`config.mk`:
```
export PLATFORM = ihp-sg13g2
export DESIGN_NAME = interrupt_ack_sequencer_8259
export DESIGN_NICKNAME = d
export VERILOG_FILES = /design/src/rtl/interrupt_ack_sequencer_8259.sv
export SDC_FILE = /design/constraint.sdc
export NUM_CORES = 1
export LEC_CHECK = 0
export ABC_AREA = 1
export ABC_CLOCK_PERIOD_IN_PS = 2500
export BUFFER_PORTS_ARGS = -buffer_cell sg13g2_buf_2
export CORE_ASPECT_RATIO = 0.9
export CORE_MARGIN = 30
export CORE_UTILIZATION = 55
export CTS_CLUSTER_DIAMETER = 100
export DETAILED_ROUTE_END_ITERATION = 7
export PLACE_DENSITY = 0.86
export SYNTH_ARGS = -nofsm -noshare
export SYNTH_HDL_FRONTEND = slang
export SYNTH_SLANG_ARGS = --single-unit
```
`constraint.sdc`:
```
create_clock -name clock -period 2.5 [get_ports clock]
set_input_delay 0.5 -clock clock [delete_from_list [all_inputs] [get_ports clock]]
set_output_delay 0.5 -clock clock [all_outputs]
set_load 0.1 [all_outputs]
```
`src/rtl/interrupt_ack_sequencer_8259.sv`:
```
// 8259A INTA# cycle sequencer: synchronizes INTA#, steps through the acknowledge
// pulses, latches the serviced level and drives CALL/vector bytes and cascade ID.
module interrupt_ack_sequencer_8259 #(
  parameter int SYNC_STAGES = 2
) (
  input  logic        clock,
  input  logic        reset_n,
  input  logic        interrupt_acknowledge_n,
  input  logic        write_initial_command_word_1,
  input  logic        mode_8086,
  input  logic        call_address_interval_4,
  input  logic        auto_eoi_config,
  input  logic        single_or_cascade_config,
  input  logic        slave_program_n,
  input  logic [7:0]  cascade_device_config,
  input  logic [10:0] interrupt_vector_address,
  input  logic [2:0]  cascade_in,
  input  logic        interrupt_request_valid,
  input  logic [2:0]  interrupt_level,
  output logic        freeze,
  output logic        latch_in_service,
  output logic [2:0]  latched_level,
  output logic        end_of_interrupt_auto,
  output logic        out_data_valid,
  output logic [7:0]  out_data,
  output logic [2:0]  cascade_out,
  output logic        cascade_drive_en
);

  typedef enum logic [1:0] {S_IDLE, S_ACK1, S_ACK2, S_ACK3} state_t;

  state_t                 r_state;
  logic [SYNC_STAGES-1:0] r_inta_sync;
  logic                   r_inta_prev;
  logic                   r_mode_8086;
  logic                   r_spurious;
  logic                   r_cas_master;

  logic       w_inta;
  logic       w_fall;
  logic       w_rise;
  logic [2:0] w_first_level;
  logic       w_master_hit;
  logic       w_slave_hit;
  logic       w_drive_vec;
  logic       w_drive_call;
  logic [7:0] w_byte2_mcs;
  logic [7:0] w_byte2_8086;

  assign w_inta = r_inta_sync[SYNC_STAGES-1];
  assign w_fall = r_inta_prev & ~w_inta;
  assign w_rise = ~r_inta_prev & w_inta;

  assign w_first_level = interrupt_request_valid ? interrupt_level : 3'd7;
  assign w_master_hit  = ~single_or_cascade_config & slave_program_n
                         & cascade_device_config[w_first_level];
  assign w_slave_hit   = ~single_or_cascade_config & ~slave_program_n
                         & (cascade_in == cascade_device_config[2:0]);

  // A master that handed the cycle to a slave stays off the bus after the CALL byte.
  assign w_drive_vec  = single_or_cascade_config
                        | (slave_program_n ? ~r_cas_master : w_slave_hit);
  // The CALL opcode always comes from the master (or a single device), never a slave.
  assign w_drive_call = single_or_cascade_config | slave_program_n;

  assign w_byte2_mcs  = call_address_interval_4
                        ? {interrupt_vector_address[2:0], r_inta_level_unused_fix(latched_level), 2'b00}
                        : {interrupt_vector_address[2:1], latched_level, 3'b000};
  assign w_byte2_8086 = {interrupt_vector_address[10:6], latched_level};

  function automatic logic [2:0] r_inta_level_unused_fix(input logic [2:0] lvl);
    return lvl;
  endfunction

  always_ff @(posedge clock or negedge reset_n) begin
    if (!reset_n) begin
      r_inta_sync           <= '1;
      r_inta_prev           <= 1'b1;
      r_state               <= S_IDLE;
      r_mode_8086           <= 1'b0;
      r_spurious            <= 1'b0;
      r_cas_master          <= 1'b0;
      freeze                <= 1'b0;
      latch_in_service      <= 1'b0;
      latched_level         <= 3'd0;
      end_of_interrupt_auto <= 1'b0;
      out_data_valid        <= 1'b0;
      out_data              <= 8'h00;
      cascade_out           <= 3'd0;
      cascade_drive_en      <= 1'b0;
    end else begin
      r_inta_sync           <= {r_inta_sync[SYNC_STAGES-2:0], interrupt_acknowledge_n};
      r_inta_prev           <= w_inta;
      latch_in_service      <= 1'b0;
      end_of_interrupt_auto <= 1'b0;

      if (write_initial_command_word_1) begin
        r_state          <= S_IDLE;
        r_mode_8086      <= 1'b0;
        r_spurious       <= 1'b0;
        r_cas_master     <= 1'b0;
        freeze           <= 1'b0;
        latched_level    <= 3'd0;
        out_data_valid   <= 1'b0;
        out_data         <= 8'h00;
        cascade_out      <= 3'd0;
        cascade_drive_en <= 1'b0;
      end else if (w_fall) begin
        case (r_state)
          S_IDLE: begin
            r_state          <= S_ACK1;
            freeze           <= 1'b1;
            latched_level    <= w_first_level;
            latch_in_service <= interrupt_request_valid;
            r_spurious       <= ~interrupt_request_valid;
            r_mode_8086      <= mode_8086;
            r_cas_master     <= w_master_hit;
            cascade_drive_en <= w_master_hit;
            cascade_out      <= w_master_hit ? w_first_level : 3'd0;
            out_data_valid   <= ~mode_8086 & w_drive_call;
            out_data         <= (~mode_8086 & w_drive_call) ? 8'hCD : 8'h00;
          end
          S_ACK1: begin
            r_state        <= S_ACK2;
            out_data_valid <= w_drive_vec;
            out_data       <= w_drive_vec ? (r_mode_8086 ? w_byte2_8086 : w_byte2_mcs) : 8'h00;
          end
          S_ACK2: begin
            if (!r_mode_8086) begin
              r_state        <= S_ACK3;
              out_data_valid <= w_drive_vec;
              out_data       <= w_drive_vec ? interrupt_vector_address[10:3] : 8'h00;
            end else begin
              out_data_valid <= 1'b0;
              out_data       <= 8'h00;
            end
          end
          default: begin
            out_data_valid <= 1'b0;
            out_data       <= 8'h00;
          end
        endcase
      end else if (w_rise) begin
        out_data_valid <= 1'b0;
        out_data       <= 8'h00;
        if ((r_state == S_ACK3 && !r_mode_8086) || (r_state == S_ACK2 && r_mode_8086)) begin
          r_state               <= S_IDLE;
          freeze                <= 1'b0;
          cascade_drive_en      <= 1'b0;
          cascade_out           <= 3'd0;
          r_cas_master          <= 1'b0;
          end_of_interrupt_auto <= auto_eoi_config & ~r_spurious;
        end
      end
    end
  end

endmodule

```
==> results.txt, run 1 <==
- Cell-by-cell listing of the critical path: buf_2, xnor2_1, nand3_1, nand2_2, nand3_1, nor3_1, nor2_1, nand2_1, nand2_1, nand2_1
* Setup violation total in the final timing report: 0
- Sum Neg Setup Slack: 0 ps
* Initial Utilization: 56.9%
- For this design, the CTS-stage hold fixing added 0 buffers.
- On the final layout, the worst clock skew is 3.18 ps.
- Multiplexer share of the synthesized area: 0%
* FF+latch count, synth: 26
* Number of instances in the placed design: 252
- The critical path in this run is classified as in -> reg.
- Routability-driven placement finished with a final weighted congestion of between 0.5 and 0.6.
* Number of warnings printed during yosys synthesis: 1
- # port buffers: between 50 and 60
- In this run the tightest slew margin relative to its limit is 87.4%.
- TritonCTS built the clock tree.
- The final layout contains routed wiring with a total length of 5840 um.
- Worst path top cell family by delay: simple AND/OR/NAND/NOR gates
- Number of H-tree levels: 2
- Worst slack at placement: 988 ps
- Across the VDD grid, the largest voltage drop is between 2 and 3 mV.
- For the finished layout, the period the worst path requires is 1320 ps.
- Among all flip-flop cells after synthesis, the most frequent one is dfrbpq_1.
- In this run the most critical hold path is launched from r_inta_sync[0]$_DFF_PN1_.
* DP Wirelength: 4990 um
- Counting distinct cell types in the post-synthesis netlist gives 22.
* Simple-Gate Fraction of Synth Area: 32.8%
* Compound-gate portion of the synthesized area: 10.3%
- Buffers & Inverters on Critical Path: 1
- Cell area after technology mapping: 2650 sq um
* Worst setup SP type: input port
- Post-synth top cells: nand2_1, dfrbpq_1, inv_1, nor2_1, o21ai_1
* Final cell count without fillers: around 260
* Number of tap instances: 0
* Critical path endpoint category: register
* Number of global-route vias before repair: about 1.4k
* Reported max-cap violation count: 0
* Post-DR vias/cell: 5.24
- Root cell of the clock tree: buf_4
* Via count: 1357
- Mapped Cells: 195
- Cells with a size suffix above 1 make up 27.0% of the layout.
- CP peak stage delay: approximately 200 ps
- Buffer levels on the longest clock path: 2
- Gates resized, CTS repair: 0
- Dominant cell type by count on the critical path: nand2_1
- Static Leak: 102 nW
- At the end of the flow, the number of nets in the layout was 294.
- Of all nets on the critical path, the largest fanout is 6.
- After detailed routing, the average wire length per cell comes to between 20 and 25 um.
* Arrival time at the worst endpoint: 1390 ps
- Final worst slack: 1180 ps
* Period utilisation layout: a little over half
- Max Slew Vio Count: 0
* Combinational family with the most area after synthesis: simple AND/OR/NAND/NOR gates
* Die X-Extent: approximately 130 um
- Final core utilization: 69.3%
* Overall die height: around 130 um
- Entering global routing, the biggest net connects 9 pins.
- Remaining number of nets flagged by the antenna check after routing: 0
* Result of the run: finished, final reports clean
- Number of antenna repair diodes: 0
* Final-report hold violation count: 0
- TritonCTS Sinks: 26
- The die covers 16800 sq um.
- Summed over its instances, the top area cell type makes up between 40 and 50% of the synthesized netlist area.
- Clock-pin slew on the worst setup and hold paths: ~40 ps
- The first global-routing pass estimated 8870 um of wire.
- Syn nets: 230
- Global routing usage summed across all routing layers: 4.83%
- In this run the worst setup path begins at cascade_device_config[0].
* DRC Markers: 0
* Number of buffers added for setup after CTS: 0
- Setup repair after global routing left no endpoint under its margin.
* Count of TritonRoute iterations in the first routing pass: 6
- For the worst setup path, the data required time is 2570 ps.
* Core Footprint: 4660 sq um
* Slowest cell on the critical path: nand3_1
- Power comes to 0.000882 W.
* Number of max-fanout violations in the final report: 0
- Most frequent cell after synthesis: nand2_1
* Cells taking the most area after synthesis: dfrbpq_1, nand2_1, o21ai_1
- For this design the ratio of total power to cell area is 273 nW/um^2.
- The total overflow left after global routing is 0.
- Xor and xnor area share after synthesis: ~1.6%
* Antenna violations before repair: 0
* CTS Buf Count: 5
* Avg Cell Area, Syn: roughly 14 sq um
* I/O pins: 54
- Layout overhead on the synthesized area: 21.8%
- The synthesized design spends more area on one cell type than any other, namely dfrbpq_1.
* Worst hold path class: reg -> reg
- Slew of the pin with the lowest slew margin: ~320 ps
- Upper clock frequency limit: 0.757 GHz
- Skew-Pair Late Insertion Delay: ~190 ps
* R2R Path Start: r_mode_8086$_DFFE_PN0P_
- In this run, the number of DRC markers left after iteration 0 of detailed routing was 91.
- After floorplanning, the core was divided into 17 placement rows.
* Proportion of synthesized chip area in sequential cells: 48.0%
-- sequential cells by signal, indices dropped and copies added, names as in the netlist --
register               cells
r_inta_prev                1
r_inta_sync                2
r_mode_8086                1
latched_level              3
r_state                    2
cascade_out                3
latch_in_service           1
out_data                   8
end_of_interrupt_auto      1
freeze                     1
r_cas_master               1
out_data_valid             1
r_spurious                 1
-- kinds of logic (layout without fill, tap and decap cells) --
family / after synthesis / in the layout
AOI/OAI and AO/OA: 28 / 28
xor gates and xnor gates: 3 / 3
buffers and inverters: 27 / 91
DFF: 26 / 26
and+or+nand+nor: 111 / 111
-- layer usage --
metal | routed length [um] | GRT usage (%)
Metal4 | 72 | 0
Metal3 | 2570 | 7.79
Metal5 | 0 | 0
Metal2 | 3190 | 12.0
-- layout make-up --
class | count | area, sq um
multi-input cells | 142 | 1190
clock buffers | 5 | 72.6
repair buffers | 58 | 517
clock inverters | 2 | 10.9
inverters | 26 | 167
flip-flops and latches | 26 | 1270
fillers | 255 | 1430
-- path summary, 6_finish.rpt --
check	slack (ps)	depth (start not counted)	end
setup / recovery	1180	10	out_data[6]$_DFFE_PN0P_
hold reg to reg	200	0	r_inta_sync[1]$_DFF_PN1_
setup reg to reg	1280	10	cascade_out[1]$_DFFE_PN0P_
max in group asynchronous	1690	2	out_data[4]$_DFFE_PN0P_
min in group asynchronous	510	1	cascade_out[0]$_DFFE_PN0P_
hold / removal	200	0	r_inta_sync[1]$_DFF_PN1_
-- layout by cell type (no fill, tap or decap) --
cell and instances:
dfrbpq_1 26, nand2_2 4, inv_8 1, buf_1 5, inv_1 22, a21oi_1 6, nor2_1 19, buf_2 53
nand4_1 2, xnor2_1 3, nor2b_1 1, a21oi_2 2, a21o_1 2, inv_2 4, nand2b_1 6, nand2_1 66
inv_4 1, buf_4 5, o21ai_1 17, a22oi_1 1, nand3_1 3, nor3_1 8, nor4_1 1, and3_1 1
-- through the flow --
| stage | cell area [sq um] | hold WS, ps |
|---|---|---|
| 2_1_floorplan | 2650 | 184 |
| 3_3_place_gp | 3140 | 184 |
| 3_5_place_dp | 3140 | 185 |
| 4_1_cts | 3230 | 198 |
| 5_1_grt | 3230 | 208 |
| 6_report | 3230 | 198 |
-- report_power, final --
| group | switching [W] | internal (W) | total (W) |
|---|---|---|---|
| logic | 0.0000932 | 0.0000413 | 0.000135 |
| clock network | 0.0000822 | 0.0000762 | 0.000158 |
| registers | 0.00000772 | 0.000581 | 0.000589 |
Power figures use the tool's default switching activity.
==> inputs of run 2 (changes only) <==
==> config.mk (replaced) <==
export PLATFORM = ihp-sg13g2
export DESIGN_NAME = interrupt_ack_sequencer_8259
export DESIGN_NICKNAME = d
export VERILOG_FILES = /design/src/rtl/interrupt_ack_sequencer_8259.sv
export SDC_FILE = /design/constraint.sdc
export NUM_CORES = 1
export LEC_CHECK = 0
export ABC_AREA = 0
export ABC_CLOCK_PERIOD_IN_PS = 1400
export BUFFER_PORTS_ARGS = -buffer_cell sg13g2_buf_2
export CORE_ASPECT_RATIO = 0.9
export CORE_MARGIN = 30
export CORE_UTILIZATION = 51
export CTS_CLUSTER_DIAMETER = 100
export DETAILED_ROUTE_END_ITERATION = 7
export PLACE_DENSITY = 0.81
export SYNTH_ARGS = -nofsm -noshare
export SYNTH_HDL_FRONTEND = slang
export SYNTH_SLANG_ARGS = --single-unit
==> constraint.sdc (replaced) <==
create_clock -name clock -period 1.4 [get_ports clock]
set_input_delay 0.28 -clock clock [delete_from_list [all_inputs] [get_ports clock]]
set_output_delay 0.28 -clock clock [all_outputs]
set_load 0.1 [all_outputs]
==> run 2 against run 1 <==
Largest power group unchanged. Final area fell by 3.0%. Global-route usage barely moved. Register-to-register slack got worse by 1100 ps. Sequential cell count did not move. Sequential share of layout area rose by 1.2 points. Synthesized cell count fell by 19%. Non-clock buffer count rose by 5. Clock power rose by 87%. Combinational power rose by 66%. Critical endpoint is now out_data[7]$_DFFE_PN0P_. Synthesized area fell by 4.0%. Routed wire length rose by 4.6%.
==> results.txt, run 2 <==
- The yosys synthesis warning count is 1 (unchanged).
- The routed via count divided by cell count is 5.91 (+13%).
- Global route overflow: 0 (unchanged)
- The estimated wirelength of the detail-placed design came to 5300 um (+6.2%).
- The effective utilization at floorplan came to 53.6% (-3.3 points).
- Result of the run: finished, final reports clean
- The synthesized area per cell was 16.2 sq um (+19%).
- Number of distinct library cell variants in the gate-level netlist after synthesis: 29 (+32%)
- Max reg flops: 8 (unchanged)
- The number of max-fanout violations in the final report came to 0 (unchanged).
- Core Footprint: 4750 sq um (+2.0%)
* Hold-fix buffer count after cts: 0 (unchanged)
- The top cell types in the final layout, fill and taps aside, are buf_2, dfrbpq_1, nand3_1, nand2_1, o21ai_1.
* Number of cell rows: 17 (unchanged)
- Of the available clock period, the critical path in the final layout requires about nine tenths.
* Max-slew headroom: 88.1% (+0.71 points)
- Die area: 17100 sq um (+1.9%)
* Most frequent cell after synthesis: dfrbpq_1
* Total area of multi-input combinational cells: 1180 sq um (-0.46%)
* Max Slew Vio Count: 0 (unchanged)
- Root cell of the clock tree: buf_4
- The static leakage came to 119 nW (+17%).
- The max-cap violation count came to 0 (unchanged).
- The data arrival time of the critical path came to 1330 ps (-60 ps).
- Upper clock frequency limit: 0.800 GHz
- The worst path in the final design needs a cycle of 1250 ps, including I/O delays and setup.
* Number of H-tree levels: 2 (unchanged)
- The wire length after detailed routing was 6100 um (+4.6%).
- The number of global-route vias before repair is 1345 (-4.8%).
* TritonCTS clock tree: built
- For this design, the slowest cell found on the critical path is nor2b_2.
- The count of boundary I/O pins is 54 (unchanged).
* DRC Markers: 0 (unchanged)
* Dominant cell type by count on the critical path: nand3_1
- # port buffers: 53 (unchanged)
- Flip-flop and latch area: 1270 sq um (unchanged)
- Worst path top cell family by delay: simple AND/OR/NAND/NOR gates
- The count of buffer and inverter cells on the critical path came to 1 (unchanged).
* Syn nets: 192 (-17%)
* Peak supply drop: 3.98 mV (+41%)
- Cells taking the most area after synthesis: dfrbpq_1, nand3_1, o21ai_1
- Setup repair after global routing left no endpoint under its margin.
- The number of standard cells after synthesis was 157 (-19%).
- The per-cell routed wire length came to 27.4 um (+21%).
- Area leader, netlist: dfrbpq_1
- The number of antenna-violating nets in the routed design is 0 (unchanged).
- The library cell used most frequently in the layout, excluding fill and tap cells, is buf_2.
- The number of tap cells added at floorplan came to 0 (unchanged).
- Compared with the post-synthesis result, the final layout area differs by 23.0%.
- The floorplan die width was 134 um (+0.97%).
* Sum Neg Setup Slack: 0 ps (unchanged)
- Maximum number of pins on one net before global-route repair: 9 (unchanged)
* Clock-pin slew on the worst setup and hold paths: 50 ps (about the same)
* Worst setup SP type: register
- The number of buffers added for setup after CTS came to 0 (unchanged).
- The peak per-stage delay on the critical path came to 240 ps (+40 ps).
- DRC violation total after the first TritonRoute iteration: 138 (+52%)
* TritonCTS Sinks: 26 (unchanged)
* Largest registers ranked by flip-flop count: out_data x8, cascade_out x3, latched_level x3
* GP Congestion: 0.568 (+3.0%)
- Number of fill cells: 240 (-5.9%)
- Sorting the synthesized cells by how often they occur yields dfrbpq_1, nand3_1, nand2_1, o21ai_1.
* Summed area of non-filler cells in the final layout: 3130 sq um (-3.0%)
- Walking the worst path, the cells encountered are nor2b_2, nand2b_2, a21oi_1, buf_1, nand3_1, nand3_1.
- Layout Nets: 258 (-12%)
- The vertical die dimension came to 127 um (+0.93%).
- Global-route wire length before repair: 8870 um (unchanged)
- Number of antenna repair diodes: 0 (unchanged)
* Max Fanout on Critical Path: 8 (+2)
* CTS Buf Count: 5 (unchanged)
* Gates resized, CTS repair: 0 (unchanged)
- The fraction of the yosys area taken by sequential cells was 50.0% (+2.0 points).
- The final count of hold timing violations is 0 (unchanged).
- Fraction of synthesized cell area taken by the top area cell type: 50.0% (+2.0 points)
- The required time at the endpoint of the critical path was 1480 ps (-1090 ps).
* Setup violation total in the final timing report: 0 (unchanged)
- Placed standard-cell area: 3050 sq um (-3.1%)
* Worst hold path class: in -> reg
- Cell area after technology mapping: 2550 sq um (-4.0%)
- The number of buffers on the longest clock path is 2 (unchanged).
- The overall fraction of global-route tracks in use is 4.85% (+0.013 points).
- Top FF cell, synth: dfrbpq_1
* Slew of the pin with the lowest slew margin: 299 ps (-17.8 ps)
- The initial antenna violation count came to 0 (unchanged).
- Skew-Pair Late Insertion Delay: 200 ps (about the same)
- Power density normalized to cell area: 501 nW/um^2 (+83%)
- The length of the first detailed-routing pass in iterations is 4 (-2).
- Via count: 1319 (-2.8%)
- Clk_skew: 2.74 ps (-0.442 ps)
* Reg with most FFs: out_data
- Type of the worst setup path: reg -> reg
* Ratio of cells with drive above 1 in the final layout: 27.8% (+0.78 points)
- The number of storage elements in the synthesis netlist came to 26 (unchanged).
- STA classifies the critical path endpoint as a register.
==> run 2: power by group <==
part | internal [W] | total [W] | switching [W]
clock | 0.000136 | 0.000296 | 0.000159
sequential | 0.00103 | 0.00105 | 0.0000146
combinational | 0.0000798 | 0.000224 | 0.000145
==> run 2: layout make-up <==
| class | instances | area share, % |
|---|---|---|
| Sequential cell | 26 | 40.7 |
| Multi-Input combinational cell | 120 | 37.7 |
| Timing Repair Buffer | 63 | 17.7 |
| Clock buffer | 5 | 2.32 |
| Inverter | 7 | 1.22 |
| Clock inverter | 2 | 0.348 |
==> run 2: cell families after synthesis <==
family	after synthesis	share of synthesized area, %
XOR/XNOR	4	2.28
flip-flops	26	50.0
buffers and inverters	11	3.56
AND/OR/NAND/NOR	79	28.2
AO/OA/AOI/OAI	33	13.0
multiplexers	4	2.85
==> run 2: worst reg2reg max path, delay by kind of cell, from the launching register on <==
kind	cells	stage delay, ps
and+or+nand+nor	4	550
DFF	1	230
AOI/OAI and AO/OA	1	190
buffers and inverters	1	170
==> run 2: final timing paths <==
check / startpoint / endpoint / slack, ps / cells after the start
min: interrupt_acknowledge_n / r_inta_sync[0]$_DFF_PN1_ / 180 / 2
min in group asynchronous: reset_n / r_inta_sync[0]$_DFF_PN1_ / 320 / 1
max: r_inta_sync[1]$_DFF_PN1_ / out_data[7]$_DFFE_PN0P_ / 150 / 6
max reg2reg: r_inta_sync[1]$_DFF_PN1_ / out_data[7]$_DFFE_PN0P_ / 150 / 6
min reg2reg: r_inta_sync[0]$_DFF_PN1_ / r_inta_sync[1]$_DFF_PN1_ / 200 / 0
max in group asynchronous: reset_n / out_data[7]$_DFFE_PN0P_ / 780 / 2
==> run 2: stage by stage <==
stage               utilization [%]  hold WS, ps  power, W  cells  setup WS (ps)
floorplan                         -          184   0.00120    157            322
global placement               64.1          186   0.00128    216            224
detailed placement             64.1          188   0.00129    216            130
CTS                            65.9          176   0.00158    223            179
global route                   65.9          165   0.00162    223           54.2
finish                         65.9          183   0.00157    223            151
==> run 2: layer usage <==
layer   vias up  wire length, um  share of wire, %  GRT usage [%]
Metal5        -                0                 0              0
Metal2      574             3080                50           11.9
Metal1      702                -                 -              -
Metal3       43             2840                46           7.94
Metal4        0              187               3.1              0
==> inputs of run 3 (changes only) <==
--- a/config.mk
+++ b/config.mk
@@ -8,12 +8,13 @@
 export ABC_AREA = 0
 export ABC_CLOCK_PERIOD_IN_PS = 1400
 export BUFFER_PORTS_ARGS = -buffer_cell sg13g2_buf_2
+export CELL_PAD_IN_SITES_DETAIL_PLACEMENT = 0
+export CELL_PAD_IN_SITES_GLOBAL_PLACEMENT = 1
 export CORE_ASPECT_RATIO = 0.9
-export CORE_MARGIN = 30
-export CORE_UTILIZATION = 51
+export CORE_UTILIZATION = 39
 export CTS_CLUSTER_DIAMETER = 100
 export DETAILED_ROUTE_END_ITERATION = 7
-export PLACE_DENSITY = 0.81
+export PLACE_DENSITY_LB_ADDON = 0.1
 export SYNTH_ARGS = -nofsm -noshare
 export SYNTH_HDL_FRONTEND = slang
 export SYNTH_SLANG_ARGS = --single-unit
==> run 3 against run 2 <==
Critical path depth is 1 lower. Clock-buffer cell count stayed put. Critical endpoint is now cascade_out[1]$_DFFE_PN0P_. Fmax grew 2.1%. Total power grew 0.64%. Routed wire length is 5.3% lower. Sequential power about the same. Clock power rose by 2%. Cell count unchanged. Via count fell by 1.3%. Clock skew barely moved. Die area down 21%.
==> results.txt, run 3 (same netlist as run 2, synthesis figures left out) <==
- The run finished with clean final reports.
- Buffer levels on the longest clock path: 2 (unchanged)
- The total power consumption of the routed design was 0.00158 W (+0.64%).
* Via count: 1302 (-1.3%)
* Count of TritonRoute iterations in the first routing pass: 4 (unchanged)
- The largest vdd supply drop came to 5.81 mV (+46%).
- Type of the worst setup path: reg -> reg
- The clock slew seen by the registers of the worst setup and hold paths is 50 ps (about the same).
- Number of tap instances: 0 (unchanged)
* Max reg flops: 8 (unchanged)
- The pin count of the biggest net entering global routing is 9 (unchanged).
- Max Slew Vio Count: 0 (unchanged)
- The total power per unit cell area is 501 nW/um^2 (about the same).
- Slew of the pin with the lowest slew margin: 239 ps (-59.6 ps)
* Post-DR vias/cell: 5.84 (-1.3%)
- The share of the cycle needed by the critical path after routing was 87.4% (-1.8 points).
- DRC Markers: 0 (unchanged)
- Global route overflow: 0 (unchanged)
* Depth of the worst register-to-register path: 5 (-1)
- I/O pins: 54 (unchanged)
* Number of max-fanout violations in the final report: 0 (unchanged)
* Number of buffers added for setup after CTS: 0 (unchanged)
* Die X-Extent: 120 um (-11%)
* Final wirelength: 5780 um (-5.3%)
- Reported max-cap violation count: 0 (unchanged)
- Ratio of cells with drive above 1 in the final layout: 28.7% (+0.90 points)
- The library cells used most frequently in the layout, excluding fill and tap cells, are buf_2, dfrbpq_1, nand3_1, nand2_1, o21ai_1.
- Worst hold path class: in -> reg
- Setup violation total in the final timing report: 0 (unchanged)
- The worst setup path is captured at a register.
- # port buffers: 53 (unchanged)
- Metal2 usage in global routing: 14.8% (+2.9 points)
- Remaining number of nets flagged by the antenna check after routing: 0 (unchanged)
* Arrival time at the worst endpoint: 1290 ps (-40 ps)
* Global routing usage summed across all routing layers: 6.23% (+1.4 points)
- Worst setup SP type: register
- Final-report hold violation count: 0 (unchanged)
* Min Tclk post-route: 1220 ps (-25.3 ps)
- Global-route track usage on Metal3: 10.6% (+2.6 points)
- The global routing stage identified its most utilized layer as Metal2.
* Number of cell rows: 19 (+2)
- Max Fanout on Critical Path: 8 (unchanged)
- Number of H-tree levels: 2 (unchanged)
- TritonCTS Sinks: 26 (unchanged)
* Final core utilization: 51.9% (-14 points)
* Antenna violations before repair: 0 (unchanged)
* CTS Buf Count: 5 (unchanged)
- The largest registers in the layout are out_data x8, cascade_out x3, latched_level x3.
* GP Congestion: 0.551 (-3.0%)
- The per-cell routed wire length came to 25.9 um (-5.3%).
- Setup repair after global routing left no endpoint under its margin.
* TritonCTS clock tree: built
- Skew-Pair Late Insertion Delay: 190 ps (about the same)
- Root cell of the clock tree: buf_4
- The required time at the endpoint of the critical path came to 1470 ps (about the same).
* Upper clock frequency limit: 0.817 GHz (+2.1%)
* Metal4 Use GR: 0% (unchanged)
* Global-route wire length before repair: 9230 um (+4.1%)
* Core Footprint: 6070 sq um (+28%)
* Overall die height: 112 um (-12%)
- The static leakage is 197 nW (+65%).
- The number of global-route vias before repair was 1446 (+7.5%).
- The number of hold buffers added after CTS is 0 (unchanged).
- Max-slew headroom: 90.5% (+2.4 points)
- The estimated wirelength of the detail-placed design was 4800 um (-9.4%).
- The library cell used most frequently in the layout, excluding fill and tap cells, is buf_2.
- The area of the die came to 13400 sq um (-21%).
- The worst clock skew on the final layout came to 2.81 ps (+0.0769 ps).
- The effective utilization at floorplan is 42.0% (-12 points).
* Hold depth: 2 (unchanged)
- DRC violation total after the first TritonRoute iteration: 43 (-69%)
- From synthesis to final layout, the design area changed by 23.8%.
- The total negative slack for setup checks is 0 ps (unchanged).
- Reg with most FFs: out_data
* Layout Nets: 258 (unchanged)
- The number of antenna diodes was 0 (unchanged).
[run 3: worst paths after layout]
| kind | startpoint | end | slack [ps] |
|---|---|---|---|
| worst max-delay path | r_inta_sync[1]$_DFF_PN1_ | cascade_out[1]$_DFFE_PN0P_ | 180 |
| worst min-delay path | interrupt_acknowledge_n | r_inta_sync[0]$_DFF_PN1_ | 190 |
| worst max register to register | r_inta_sync[1]$_DFF_PN1_ | cascade_out[1]$_DFFE_PN0P_ | 180 |
| worst min register to register | r_inta_sync[0]$_DFF_PN1_ | r_inta_sync[1]$_DFF_PN1_ | 200 |
| max in group asynchronous | reset_n | out_data[4]$_DFFE_PN0P_ | 770 |
| min in group asynchronous | reset_n | cascade_out[2]$_DFFE_PN0P_ | 320 |
[run 3: stage by stage]
step	setup WS, ps	area (sq um)	std cells	hold WS (ps)
after floorplan	322	2550	157	184
after global placement	119	3060	216	184
after detailed placement	68.8	3060	216	184
after CTS	98.8	3150	223	186
after global routing	46.6	3150	223	177
final	176	3150	223	189
[run 3: worst max-delay path, cell delays in order (launching register included)]
cell and delay (ps):
dfrbpq_1 230, nor2b_2 240, nand2b_2 170, nor3_1 140, nand3b_1 200, o21ai_1 120
[run 3: power by group]
group | switching, W | internal [W] | total, W
logic | 0.000147 | 0.0000821 | 0.000229
registers | 0.0000140 | 0.00103 | 0.00105
clock network | 0.000166 | 0.000137 | 0.000303
[run 3: cell type report]
cell class | instances | area [sq um]
timing repair buffer | 63 | 570
multi-input combinational | 120 | 1190
inverter | 7 | 38.1
clock buffer | 5 | 72.6
clock inverter | 2 | 10.9
sequential | 26 | 1270
fill | 368 | 2920
[run 3: routing by layer]
layer / wire, um / part of all wire [%] / vias up
Metal1: - / - / 704
Metal2: 2950 / 51 / 590
Metal3: 2810 / 49 / 8
Metal4: 19 / 0.33 / 0
Metal5: 0 / 0 / -
[run 3: what timing repair did]
action,CTS,global route
resized for setup,0,1
setup endpoints to repair,0,4
hold endpoints to repair,0,0
